--- src/rtl/cde_inverse_scanner_if.sv ---
`default_nettype none
// ============================================================================
// Module   : cde_inverse_scanner_if
// Brief    : Request / result handshake bundle for the {c,d,e} inverse scanner
// Revision : 1.0
// ============================================================================
interface cde_inverse_scanner_if;
    logic       req_valid;
    logic       req_ready;
    logic [2:0] req_target;
    logic       m_valid;
    logic       m_ready;
    logic [3:0] m_code;
    logic       busy;
    logic       done;
    logic [4:0] match_count;

    modport master (
        output req_valid, req_target, m_ready,
        input  req_ready, m_valid, m_code, busy, done, match_count
    );

    modport slave (
        input  req_valid, req_target, m_ready,
        output req_ready, m_valid, m_code, busy, done, match_count
    );
endinterface
`default_nettype wire

--- src/rtl/cde_inverse_scanner.sv ---
`default_nettype none
// ============================================================================
// Module   : cde_inverse_scanner
// Brief    : Scans all 16 {x,y,w,z} codes and streams those decoding to a target
// Revision : 1.0
// ============================================================================
module cde_inverse_scanner #(
    parameter bit DESCENDING = 1'b0
) (
    input  logic                        clk,
    input  logic                        reset,
    cde_inverse_scanner_if.slave        bus
);
    typedef enum logic [1:0] {
        S_IDLE = 2'd0,
        S_SCAN = 2'd1,
        S_EMIT = 2'd2,
        S_DONE = 2'd3
    } state_t;

    localparam logic [3:0] C_FIRST = DESCENDING ? 4'd15 : 4'd0;
    localparam logic [3:0] C_LAST  = DESCENDING ? 4'd0  : 4'd15;

    function automatic logic [2:0] decode(input logic [3:0] code);
        logic [2:0] f;
        case (code)
            4'd0:    f = 3'b010;
            4'd1:    f = 3'b101;
            4'd2:    f = 3'b111;
            4'd3:    f = 3'b001;
            4'd4:    f = 3'b000;
            4'd5:    f = 3'b010;
            4'd6:    f = 3'b111;
            4'd7:    f = 3'b110;
            4'd8:    f = 3'b001;
            4'd9:    f = 3'b100;
            4'd10:   f = 3'b110;
            4'd11:   f = 3'b100;
            4'd12:   f = 3'b000;
            4'd13:   f = 3'b010;
            4'd14:   f = 3'b001;
            default: f = 3'b000;
        endcase
        return f;
    endfunction

    state_t     r_state;
    logic [3:0] r_idx;
    logic [2:0] r_target;
    logic [4:0] r_count;
    logic       r_req_ready;
    logic       r_m_valid;
    logic [3:0] r_m_code;
    logic       r_busy;
    logic       r_done;
    logic [4:0] r_match_count;

    logic       w_last;
    logic       w_hit;
    logic [3:0] w_next;

    assign w_last = (r_idx == C_LAST);
    assign w_hit  = (decode(r_idx) == r_target);
    assign w_next = DESCENDING ? (r_idx - 4'd1) : (r_idx + 4'd1);

    // match_count is loaded on entry to DONE so it is valid alongside the done pulse
    always_ff @(posedge clk) begin
        if (reset) begin
            r_state       <= S_IDLE;
            r_idx         <= 4'd0;
            r_target      <= 3'd0;
            r_count       <= 5'd0;
            r_req_ready   <= 1'b1;
            r_m_valid     <= 1'b0;
            r_m_code      <= 4'd0;
            r_busy        <= 1'b0;
            r_done        <= 1'b0;
            r_match_count <= 5'd0;
        end else begin
            r_done <= 1'b0;
            case (r_state)
                S_IDLE: begin
                    if (bus.req_valid && r_req_ready) begin
                        r_target    <= bus.req_target;
                        r_idx       <= C_FIRST;
                        r_count     <= 5'd0;
                        r_req_ready <= 1'b0;
                        r_busy      <= 1'b1;
                        r_state     <= S_SCAN;
                    end
                end
                S_SCAN: begin
                    if (w_hit) begin
                        r_m_code  <= r_idx;
                        r_m_valid <= 1'b1;
                        r_state   <= S_EMIT;
                    end else if (w_last) begin
                        r_match_count <= r_count;
                        r_done        <= 1'b1;
                        r_state       <= S_DONE;
                    end else begin
                        r_idx <= w_next;
                    end
                end
                S_EMIT: begin
                    if (bus.m_ready) begin
                        r_count   <= r_count + 5'd1;
                        r_m_valid <= 1'b0;
                        if (w_last) begin
                            r_match_count <= r_count + 5'd1;
                            r_done        <= 1'b1;
                            r_state       <= S_DONE;
                        end else begin
                            r_idx   <= w_next;
                            r_state <= S_SCAN;
                        end
                    end
                end
                S_DONE: begin
                    r_req_ready <= 1'b1;
                    r_busy      <= 1'b0;
                    r_state     <= S_IDLE;
                end
                default: begin
                    r_state <= S_IDLE;
                end
            endcase
        end
    end

    assign bus.req_ready   = r_req_ready;
    assign bus.m_valid     = r_m_valid;
    assign bus.m_code      = r_m_code;
    assign bus.busy        = r_busy;
    assign bus.done        = r_done;
    assign bus.match_count = r_match_count;
endmodule
`default_nettype wire

--- src/flat_wrapper.sv ---
// flat-port wrapper written by rule: the top's interface ports become plain ports
module cde_inverse_scanner_flat 
#(
    parameter bit DESCENDING = 1'b0
)
  (clk, reset, bus_req_valid, bus_req_target, bus_m_ready, bus_req_ready, bus_m_valid, bus_m_code, bus_busy, bus_done, bus_match_count);
  cde_inverse_scanner_if bus_i ();
  input  logic clk;
  input  logic reset;
  input wire logic [$bits(bus_i.req_valid)-1:0] bus_req_valid;
  input wire logic [$bits(bus_i.req_target)-1:0] bus_req_target;
  input wire logic [$bits(bus_i.m_ready)-1:0] bus_m_ready;
  output wire logic [$bits(bus_i.req_ready)-1:0] bus_req_ready;
  output wire logic [$bits(bus_i.m_valid)-1:0] bus_m_valid;
  output wire logic [$bits(bus_i.m_code)-1:0] bus_m_code;
  output wire logic [$bits(bus_i.busy)-1:0] bus_busy;
  output wire logic [$bits(bus_i.done)-1:0] bus_done;
  output wire logic [$bits(bus_i.match_count)-1:0] bus_match_count;
  assign bus_i.req_valid = bus_req_valid;
  assign bus_i.req_target = bus_req_target;
  assign bus_i.m_ready = bus_m_ready;
  assign bus_req_ready = bus_i.req_ready;
  assign bus_m_valid = bus_i.m_valid;
  assign bus_m_code = bus_i.m_code;
  assign bus_busy = bus_i.busy;
  assign bus_done = bus_i.done;
  assign bus_match_count = bus_i.match_count;
  cde_inverse_scanner #(.DESCENDING(DESCENDING)) u_core (.clk(clk), .reset(reset), .bus(bus_i));
endmodule
--- config.mk ---
export PLATFORM = asap7
export DESIGN_NAME = cde_inverse_scanner_flat
export DESIGN_NICKNAME = d
export VERILOG_FILES = /design/src/rtl/cde_inverse_scanner_if.sv /design/src/rtl/cde_inverse_scanner.sv /design/src/flat_wrapper.sv
export SDC_FILE = /design/constraint.sdc
export NUM_CORES = 1
export LEC_CHECK = 0
export BUFFER_PORTS_ARGS = -buffer_cell BUFx2_ASAP7_75t_R
export CAP_MARGIN = 15
export CORE_MARGIN = 0.5
export CORE_UTILIZATION = 45
export CORNER = TC
export CTS_CLUSTER_DIAMETER = 40
export DETAILED_ROUTE_END_ITERATION = 10
export PLACE_DENSITY = 0.66
export SYNTH_ARGS = -nofsm -noshare
export SYNTH_HDL_FRONTEND = slang
export SYNTH_SLANG_ARGS = --single-unit
--- constraint.sdc ---
# times in ps, capacitances in fF
create_clock -name clk -period 326 [get_ports clk]
set_input_delay 0 -clock clk [delete_from_list [all_inputs] [get_ports clk]]
set_output_delay 0 -clock clk [all_outputs]
set_load 3 [all_outputs]
==> results of run 1 <==
-- final timing paths --
path	start	slack, ps	to
max	u_core.r_state[0]	14	register
min	reset	5	u_core.r_count[3]
max reg2reg	u_core.r_state[0]	14	register
min reg2reg	u_core.bus.match_count[1]	65	u_core.bus.match_count[1]
-- final cells by class --
cell class / instances / share of cell area, %
inverter: 28 / 4.72
tap: 52 / 5.40
timing repair buffer: 38 / 10.3
sequential: 30 / 31.1
multi-input combinational: 122 / 46.6
clock buffer: 7 / 1.82
-- cell usage in the layout (no fill, tap or decap), drive strengths merged --
master and n:
AND2 6, AND3 6, AND4 2, AND5 1
AO21 14, AO211 1, AO22 1, AO221 1
AO32 1, AOI21 7, AOI211 1, AOI22 1
BUF 45, DFFHQN 30, INV 28, NAND2 19
NOR2 6, OA21 6, OA211 14, OAI21 5
OR2 1, OR3 13, OR4 4, OR5 3
XNOR2 6, XOR2 3
-- per-stage QoR --
step / cells / power, W / worst slack [ps]
6_report: 277 / 0.000247 / 14.4
3_3_place_gp: 260 / 0.000192 / 24.9
4_1_cts: 277 / 0.000248 / 15.2
5_1_grt: 277 / 0.000254 / 6.23
3_5_place_dp: 260 / 0.000193 / 21.2
2_1_floorplan: 188 / 0.000182 / 26.0
-- sequential cells by signal, indices dropped and copies added (netlist names), 2 cells and up, named ones only --
name                    cells
u_core.r_count              5
u_core.bus.match_count      5
u_core.r_state              2
u_core.bus.m_code           4
u_core.r_idx                4
u_core.r_target             3
-- logic make-up (layout without fill, tap and decap cells) --
logic type | Yosys count | count (layout) | share of synthesized area [%]
DFF | 30 | 30 | 36.5
xor gates and xnor gates | 9 | 9 | 6.33
AOI/OAI and AO/OA | 52 | 52 | 24.4
and+or+nand+nor | 61 | 61 | 23.9
buffers and inverters | 36 | 73 | 8.77
-- critical path, delay by kind of cell (launching register included) --
family | cells | cell delay (ps)
buffers and inverters | 1 | 33
AND/OR/NAND/NOR | 2 | 76
flip-flops | 1 | 82
AO/OA/AOI/OAI | 3 | 116
-- power groups by stage --
stage / Sequential, W / Combinational, W / Clock [W]
2_1_floorplan: 0.000131 / 0.0000509 / 0
3_3_place_gp: 0.000132 / 0.0000594 / 0
3_5_place_dp: 0.000133 / 0.0000602 / 0
4_1_cts: 0.000128 / 0.0000623 / 0.0000574
5_1_grt: 0.000128 / 0.0000652 / 0.0000607
6_report: 0.000128 / 0.0000623 / 0.0000565
-- routing by layer --
| layer | GRT usage [%] | up-vias | wire length [µm] |
|---|---|---|---|
| M7 | 0 | - | 0 |
| M6 | 0 | 0 | 0 |
| M5 | 2.11 | 0 | 9 |
| M4 | 2.87 | 14 | 30 |
| M3 | 17.6 | 76 | 221 |
| M2 | 17.3 | 934 | 164 |
| M1 | - | 708 | - |
-- cells in the mapped netlist --
| cell | instances |
|---|---|
| OR3x1 | 13 |
| AO221x2 | 1 |
| AND3x1 | 5 |
| OAI21x1 | 5 |
| OR5x1 | 3 |
| INVx4 | 1 |
| AOI22x1 | 1 |
| NOR2x1 | 6 |
| AND3x2 | 1 |
| INVx1 | 23 |
| BUFx2 | 5 |
| OR2x2 | 1 |
| OA21x2 | 6 |
| XOR2x2 | 1 |
| AOI21x1 | 7 |
| AND4x1 | 2 |
| INVx2 | 4 |
| XNOR2x1 | 3 |
| NAND2x1 | 19 |
| AO21x1 | 14 |
| DFFHQNx1 | 30 |
| AO32x1 | 1 |
| XOR2x1 | 2 |
| AND5x2 | 1 |
| BUFx4f | 1 |
| AOI211x1 | 1 |
| AO22x2 | 1 |
| BUFx6f | 2 |
| AND2x2 | 6 |
| OR4x1 | 4 |
| OA211x2 | 14 |
| XNOR2x2 | 3 |
| AO211x2 | 1 |
-- what timing repair did --
action                    in CTS  in global routing
hold endpoints to repair      12                  0
setup buffers                  0                  0
hold buffers                  10                  0
==> impl_metrics.json, run 1 <==
{
  "outcome": "complete, no violations",
  "drc": 0,
  "synthToLayoutAreaGrowth_pct": 17.4,
  "ff2ff_path_depth": 6,
  "place_hpwl_um": 312,
  "timing.fmax_ghz": 3.21,
  "crit_chain": "INVx1 -> OA21x2 -> OR4x1 -> AO221x2 -> OR4x1 -> OA211x2",
  "yosysWarnings": 1,
  "clkTransAtPathRegs_ps": 27,
  "worstHoldPathCells": 3,
  "dr.pass1.iters": 2,
  "pin_count": 20,
  "tns_ps": 0,
  "fin_util_pct": 55.3,
  "fin_crit_ps": 312,
  "ys_seq_area_share_pct": 36.5,
  "worst_pin_slew_ps": 110,
  "drtIter0Drc": 41,
  "hp-class": "primary input to register",
  "clk_latency_ps": 49,
  "ys_seq_elements": 30,
  "yosysTopAreaCellShare_pct": 36.5,
  "clock-root-buffer": "BUFx2",
  "diodes": 0,
  "h-tree-depth": 2,
  "syn_nets": 195,
  "fp.dieArea_um2": 68.8,
  "rsz0062_at_grt": "no",
  "grt_pass1_vias": 1632,
  "drive_gt1_share_pct": 38.2,
  "powerDensity_nw_per_um2": 8780,
  "vias_per_cell": 6.25,
  "setup_viol": 0,
  "vdd_drop_max_mv": 1.83,
  "die_w_um": 8.29,
  "clock_sinks": 30,
  "crit_arrival_ps": 358,
  "pwr-share-comb_pct": 25.3,
  "seq_power_share_pct": 51.8,
  "grt_usage_pct": 8.28,
  "clockBufferDepth": 2,
  "synth_top_cell_by_area": "DFFHQNx1",
  "die_y_um": 8.29,
  "p_leak_nw": 26.1,
  "avgSynthCellArea_um2": 0.127,
  "cp_data_required_time_ps": 372,
  "maxCapViolCount": 0,
  "numPortBuffers": 19,
  "synthesis.area_um2": 23.9,
  "core_area_um2": 50.8,
  "vias": 1732,
  "swShare_pct": 30.1,
  "synthCells": 188,
  "rows": 26,
  "finalClockSkew_ps": 4.00,
  "routabilityCongestion": 0.515,
  "critPathMaxFanout": 8,
  "critical-path-max-stage-delay_ps": 82,
  "ant_nets": 0,
  "fin_crit_sh_pct": 95.6,
  "crit_slowest_cell": "DFFHQNx1",
  "switchingPower_w": 0.0000743,
  "grt_overflow": 0,
  "drt-total-wl_um": 426,
  "critPathKind": "register to register",
  "start_kind": "register",
  "grt_max_degree": 17,
  "grt_pass1_wl_um": 713,
  "place_area_um2": 26.9,
  "slew_violations": 0,
  "cts_resized": 0,
  "final_area_um2": 28.1,
  "slew_headroom_pct": 65.6,
  "intPower_w": 0.000172,
  "cts_inserted_buffers": 5,
  "initial_core_util_pct": 47.1,
  "seqCellArea_um2": 8.75,
  "finalHoldViolations": 0,
  "pwr-share-clk_pct": 22.9,
  "multi_input_area_um2": 13.1,
  "endpoint_kind": "register",
  "holdWs_ps": 4.70,
  "fin_nets": 232,
  "fillers": 302,
  "cpMostUsedCell": "OR4x1",
  "synth_area_leaders": "DFFHQNx1 (37%), NAND2x1 (6.9%), OA211x2 (6.8%)",
  "synth.distinct_cells": 33,
  "cts_tree": "built",
  "wire_per_inst_um": 1.54
}
(Power assumes the default switching activity.)
==> run 2: changes to the inputs <==
--- a/config.mk
+++ b/config.mk
@@ -7,12 +7,13 @@
 export LEC_CHECK = 0
 export BUFFER_PORTS_ARGS = -buffer_cell BUFx2_ASAP7_75t_R
 export CAP_MARGIN = 15
+export CORE_ASPECT_RATIO = 2
 export CORE_MARGIN = 0.5
-export CORE_UTILIZATION = 45
+export CORE_UTILIZATION = 50
 export CORNER = TC
 export CTS_CLUSTER_DIAMETER = 40
 export DETAILED_ROUTE_END_ITERATION = 10
-export PLACE_DENSITY = 0.66
+export PLACE_DENSITY = 0.71
 export SYNTH_ARGS = -nofsm -noshare
 export SYNTH_HDL_FRONTEND = slang
 export SYNTH_SLANG_ARGS = --single-unit
==> impl_metrics.json, run 2 (synthesis results as in run 1) <==
{
  "outcome": "complete, no violations",
  "fin_crit_ps": 314,
  "hold_buffers": 13,
  "layoutNonFillerInstCount": 298,
  "drt-total-wl_um": 402,
  "synthToLayoutAreaGrowth_pct": 20.5,
  "slew_violations": 0,
  "drtIter0Drc": 33,
  "multi_input_area_um2": 13.1,
  "rows": 36,
  "grt_pass1_wl_um": 701,
  "clockBufferDepth": 2,
  "endpoint_kind": "register",
  "grt_usage_pct": 8.72,
  "crit_arrival_ps": 361,
  "fin_crit_sh_pct": 96.3,
  "initial_core_util_pct": 51.2,
  "powerDensity_nw_per_um2": 9000,
  "start_kind": "register",
  "clock-root-buffer": "BUFx2",
  "grt_max_degree": 17,
  "dr.pass1.iters": 3,
  "cts_setup_buffers": 0,
  "drc": 0,
  "critPathMaxFanout": 8,
  "fillers": 256,
  "seqCellArea_um2": 8.75,
  "tns_ps": 0,
  "layout_commonest_cell": "BUFx2",
  "cts_resized": 0,
  "numPortBuffers": 19,
  "r2r_slack_ps": 12,
  "hp-class": "primary input to register",
  "slew_headroom_pct": 66.3,
  "core_area_um2": 46.7,
  "ant_nets": 0,
  "h-tree-depth": 2,
  "grt_overflow": 0,
  "total_power_w": 0.000260,
  "die_y_um": 10.8,
  "cts_inserted_buffers": 5,
  "holdWs_ps": 7.41,
  "die_w_um": 5.89,
  "pin_count": 20,
  "clkTransAtPathRegs_ps": 31,
  "finalHoldViolations": 0,
  "fp.dieArea_um2": 63.5,
  "final_cell_mix": "BUFx2 (37), DFFHQNx1 (30), INVx1 (23)",
  "fin_nets": 232,
  "rsz0062_at_grt": "no",
  "worst_pin_slew_ps": 108,
  "timing.fmax_ghz": 3.19,
  "wire_per_inst_um": 1.35,
  "cts_tree": "built",
  "maxCapViolCount": 0,
  "clock_sinks": 30,
  "vdd_drop_max_mv": 3.66,
  "drive_gt1_share_pct": 38.5,
  "cp_data_required_time_ps": 374,
  "grt_pass1_vias": 1632,
  "place_hpwl_um": 288,
  "dp_cells": 277,
  "critPathKind": "register to register",
  "diodes": 0,
  "clk_latency_ps": 51,
  "finalClockSkew_ps": 4.75,
  "p_leak_nw": 26.1,
  "setup_viol": 0,
  "vias": 1728,
  "routabilityCongestion": 0.510,
  "vias_per_cell": 5.80
}
==> run 2: routing by layer <==
| metal | routed length (µm) | global-route usage (%) | vias up |
|---|---|---|---|
| M5 | 9 | 2.94 | 0 |
| M6 | 0 | 0 | 0 |
| M4 | 26 | 2.48 | 13 |
| M1 | - | - | 709 |
| M2 | 148 | 18.2 | 933 |
| M3 | 218 | 18.7 | 73 |
| M7 | 0 | 0 | - |
==> run 2: worst max-delay path, stage by stage, from the launching register on <==
cell and delay, ps:
DFFHQNx1 84, INVx1 33, OA21x2 37, OR4x1 38, AO221x2 43, OR4x1 38, OA211x2 36
==> run 2: through the flow <==
stage	instance area, µm²	worst slack (ps)	utilization (%)
6_report	28.8	12.1	61.7
5_1_grt	28.8	6.09	61.7
4_1_cts	28.8	14.1	61.7
3_5_place_dp	27.2	19.1	58.2
3_3_place_gp	27.2	24.2	58.2
2_1_floorplan	23.9	26.0	-
==> run 2: final timing paths <==
kind | startpoint | end | depth (start not counted)
setup / recovery | u_core.r_state[0] | register | 6
hold / removal | bus_req_valid | u_core.bus.req_ready | 4
setup reg to reg | u_core.r_state[0] | register | 6
hold reg to reg | u_core.bus.match_count[1] | u_core.bus.match_count[1] | 2
==> run 2: where the power goes <==
group / switching (W) / internal, W
Clock: 0.0000387 / 0.0000322
Sequential: 0.00000796 / 0.000120
Combinational: 0.0000309 / 0.0000298
Total: 0.0000776 / 0.000182
==> run 2: area by class of cell <==
type / instances / share of cell area [%]
timing repair buffer: 38 / 9.91
inverter: 28 / 4.60
multi-input combinational: 122 / 45.4
clock buffer: 8 / 2.48
tap: 72 / 7.28
sequential: 30 / 30.3
==> run 3: changes to the inputs <==
==> constraint.sdc (replaced) <==
# times in ps, capacitances in fF
create_clock -name clk -period 326 [get_ports clk]
set_input_delay 48.9 -clock clk [delete_from_list [all_inputs] [get_ports clk]]
set_output_delay 48.9 -clock clk [all_outputs]
set_load 3 [all_outputs]
==> impl_metrics.json, run 3 (synthesis results as in run 1) <==
{
  "clk_latency_ps": 52,
  "tns_ps": 0,
  "critPathBufInv": 1,
  "wl_m2_um": 144,
  "finalHoldViolations": 0,
  "setup_viol": 0,
  "fin_crit_sh_pct": 96.3,
  "pin_count": 20,
  "r2r_start": "u_core.r_state[0]",
  "swShare_pct": 29.9,
  "drtIter0Drc": 32,
  "p_leak_nw": 25.1,
  "clock_sinks": 30,
  "grt_pass1_vias": 1546,
  "seqCellArea_um2": 8.75,
  "grt_max_degree": 17,
  "place_hpwl_um": 288,
  "grt_usage_pct": 8.24,
  "crit_slowest_cell": "DFFHQNx1",
  "intPower_w": 0.000180,
  "pwr-share-comb_pct": 22.5,
  "start_kind": "register",
  "rows": 36,
  "cts_tree": "built",
  "wl_m3_um": 199,
  "cts_resized": 0,
  "timing.fmax_ghz": 3.19,
  "fin_nets": 219,
  "layout_commonest_cell": "DFFHQNx1",
  "place_area_um2": 27.2,
  "seq_power_share_pct": 49.8,
  "crit_path_start": "u_core.r_state[0]",
  "drive_gt1_share_pct": 34.7,
  "fin_util_pct": 59.7,
  "clkTransAtPathRegs_ps": 31,
  "clockBufferDepth": 2,
  "diodes": 0,
  "drt-total-wl_um": 380,
  "hp-class": "primary input to register",
  "h-tree-depth": 2,
  "fin_crit_ps": 314,
  "r2r_slack_ps": 12,
  "core_area_um2": 46.7,
  "finalClockSkew_ps": 4.86,
  "m4RoutedLength_um": 27,
  "ff2ff_path_depth": 6,
  "crit_arrival_ps": 361,
  "critical-path-max-stage-delay_ps": 84,
  "critPathMaxFanout": 8,
  "rsz0062_at_grt": "no",
  "cpMostUsedCell": "OR4x1",
  "crit_chain": "INVx1 -> OA21x2 -> OR4x1 -> AO221x2 -> OR4x1 -> OA211x2",
  "clock-root-buffer": "BUFx2",
  "cp.depth": 6,
  "powerDensity_nw_per_um2": 9210,
  "critPathTopFamily": "compound AO/OA/AOI/OAI gates",
  "dr.pass1.iters": 4,
  "grt_pass1_wl_um": 666,
  "wire_per_inst_um": 1.33,
  "fp.dieArea_um2": 63.5,
  "final_area_um2": 27.9,
  "cts_setup_buffers": 0,
  "pwr-share-clk_pct": 27.7,
  "hold_buffers": 0,
  "grt_overflow": 0,
  "vias": 1663,
  "worst_pin_slew_ps": 111,
  "fillers": 252,
  "die_y_um": 10.8,
  "switchingPower_w": 0.0000769,
  "routabilityCongestion": 0.510,
  "multi_input_area_um2": 13.1,
  "maxCapViolCount": 0,
  "initial_core_util_pct": 51.2,
  "vias_per_cell": 5.84,
  "final_cell_mix": "DFFHQNx1 (30), BUFx2 (24), INVx1 (23)",
  "ant_nets": 0,
  "synthToLayoutAreaGrowth_pct": 16.5,
  "endpoint_kind": "register",
  "outcome": "complete, no violations",
  "numPortBuffers": 19,
  "critPathKind": "register to register",
  "cp_data_required_time_ps": 373,
  "die_w_um": 5.89,
  "drc": 0,
  "slew_violations": 0,
  "cts_inserted_buffers": 5,
  "slew_headroom_pct": 65.2,
  "vdd_drop_max_mv": 3.64
}
## run 3: changes by cell type in the layout (fill, tap and decap cells not counted)
cell,delta
BUFx2,-13
## run 3: cell type report
cell class	instances	share of cell area [%]
Tap cell	72	7.53
Timing Repair Buffer	25	6.85
Inverter	28	4.76
Multi-Input combinational cell	122	46.9
Clock buffer	8	2.56
Sequential cell	30	31.4
## run 3: power groups by stage
stage | Sequential, W | Combinational [W] | Clock (W)
after global placement | 0.000133 | 0.0000575 | 0
final | 0.000128 | 0.0000579 | 0.0000711
after detailed placement | 0.000133 | 0.0000574 | 0
after global routing | 0.000128 | 0.0000606 | 0.0000746
after floorplan | 0.000131 | 0.0000509 | 0
after CTS | 0.000128 | 0.0000577 | 0.0000712
## run 3: worst min path at each step
| stage | to | cells past startpoint | slack, ps | startpoint |
|---|---|---|---|---|
| global route | u_core.r_target[1] | 2 | 23 | bus_req_target[1] |
| floorplan | u_core.bus.match_count[1] | 2 | 64 | u_core.bus.match_count[1] |
| finish | u_core.r_target[1] | 2 | 26 | bus_req_target[1] |
| detailed placement | u_core.bus.match_count[1] | 2 | 66 | u_core.bus.match_count[1] |
| global placement | u_core.r_count[4] | 2 | 66 | u_core.r_count[4] |
| CTS | u_core.r_target[1] | 2 | 25 | bus_req_target[1] |
## run 3: per-layer routing
layer / global-route usage (%) / share of wire (%)
M2: 17.9 / 38
M3: 16.9 / 52
M4: 2.48 / 7.1
M5: 2.94 / 2.4
M6: 0 / 0
M7: 0 / 0
## run 3: per-stage QoR
stage	setup WS [ps]	std cells	hold slack, ps	power (W)
final	12.1	285	25.5	0.000257
after CTS	14.0	285	25.2	0.000257
after global placement	24.2	277	65.6	0.000190
after floorplan	26.0	188	64.4	0.000182
after detailed placement	19.1	277	65.6	0.000190
after global routing	5.99	285	22.8	0.000264
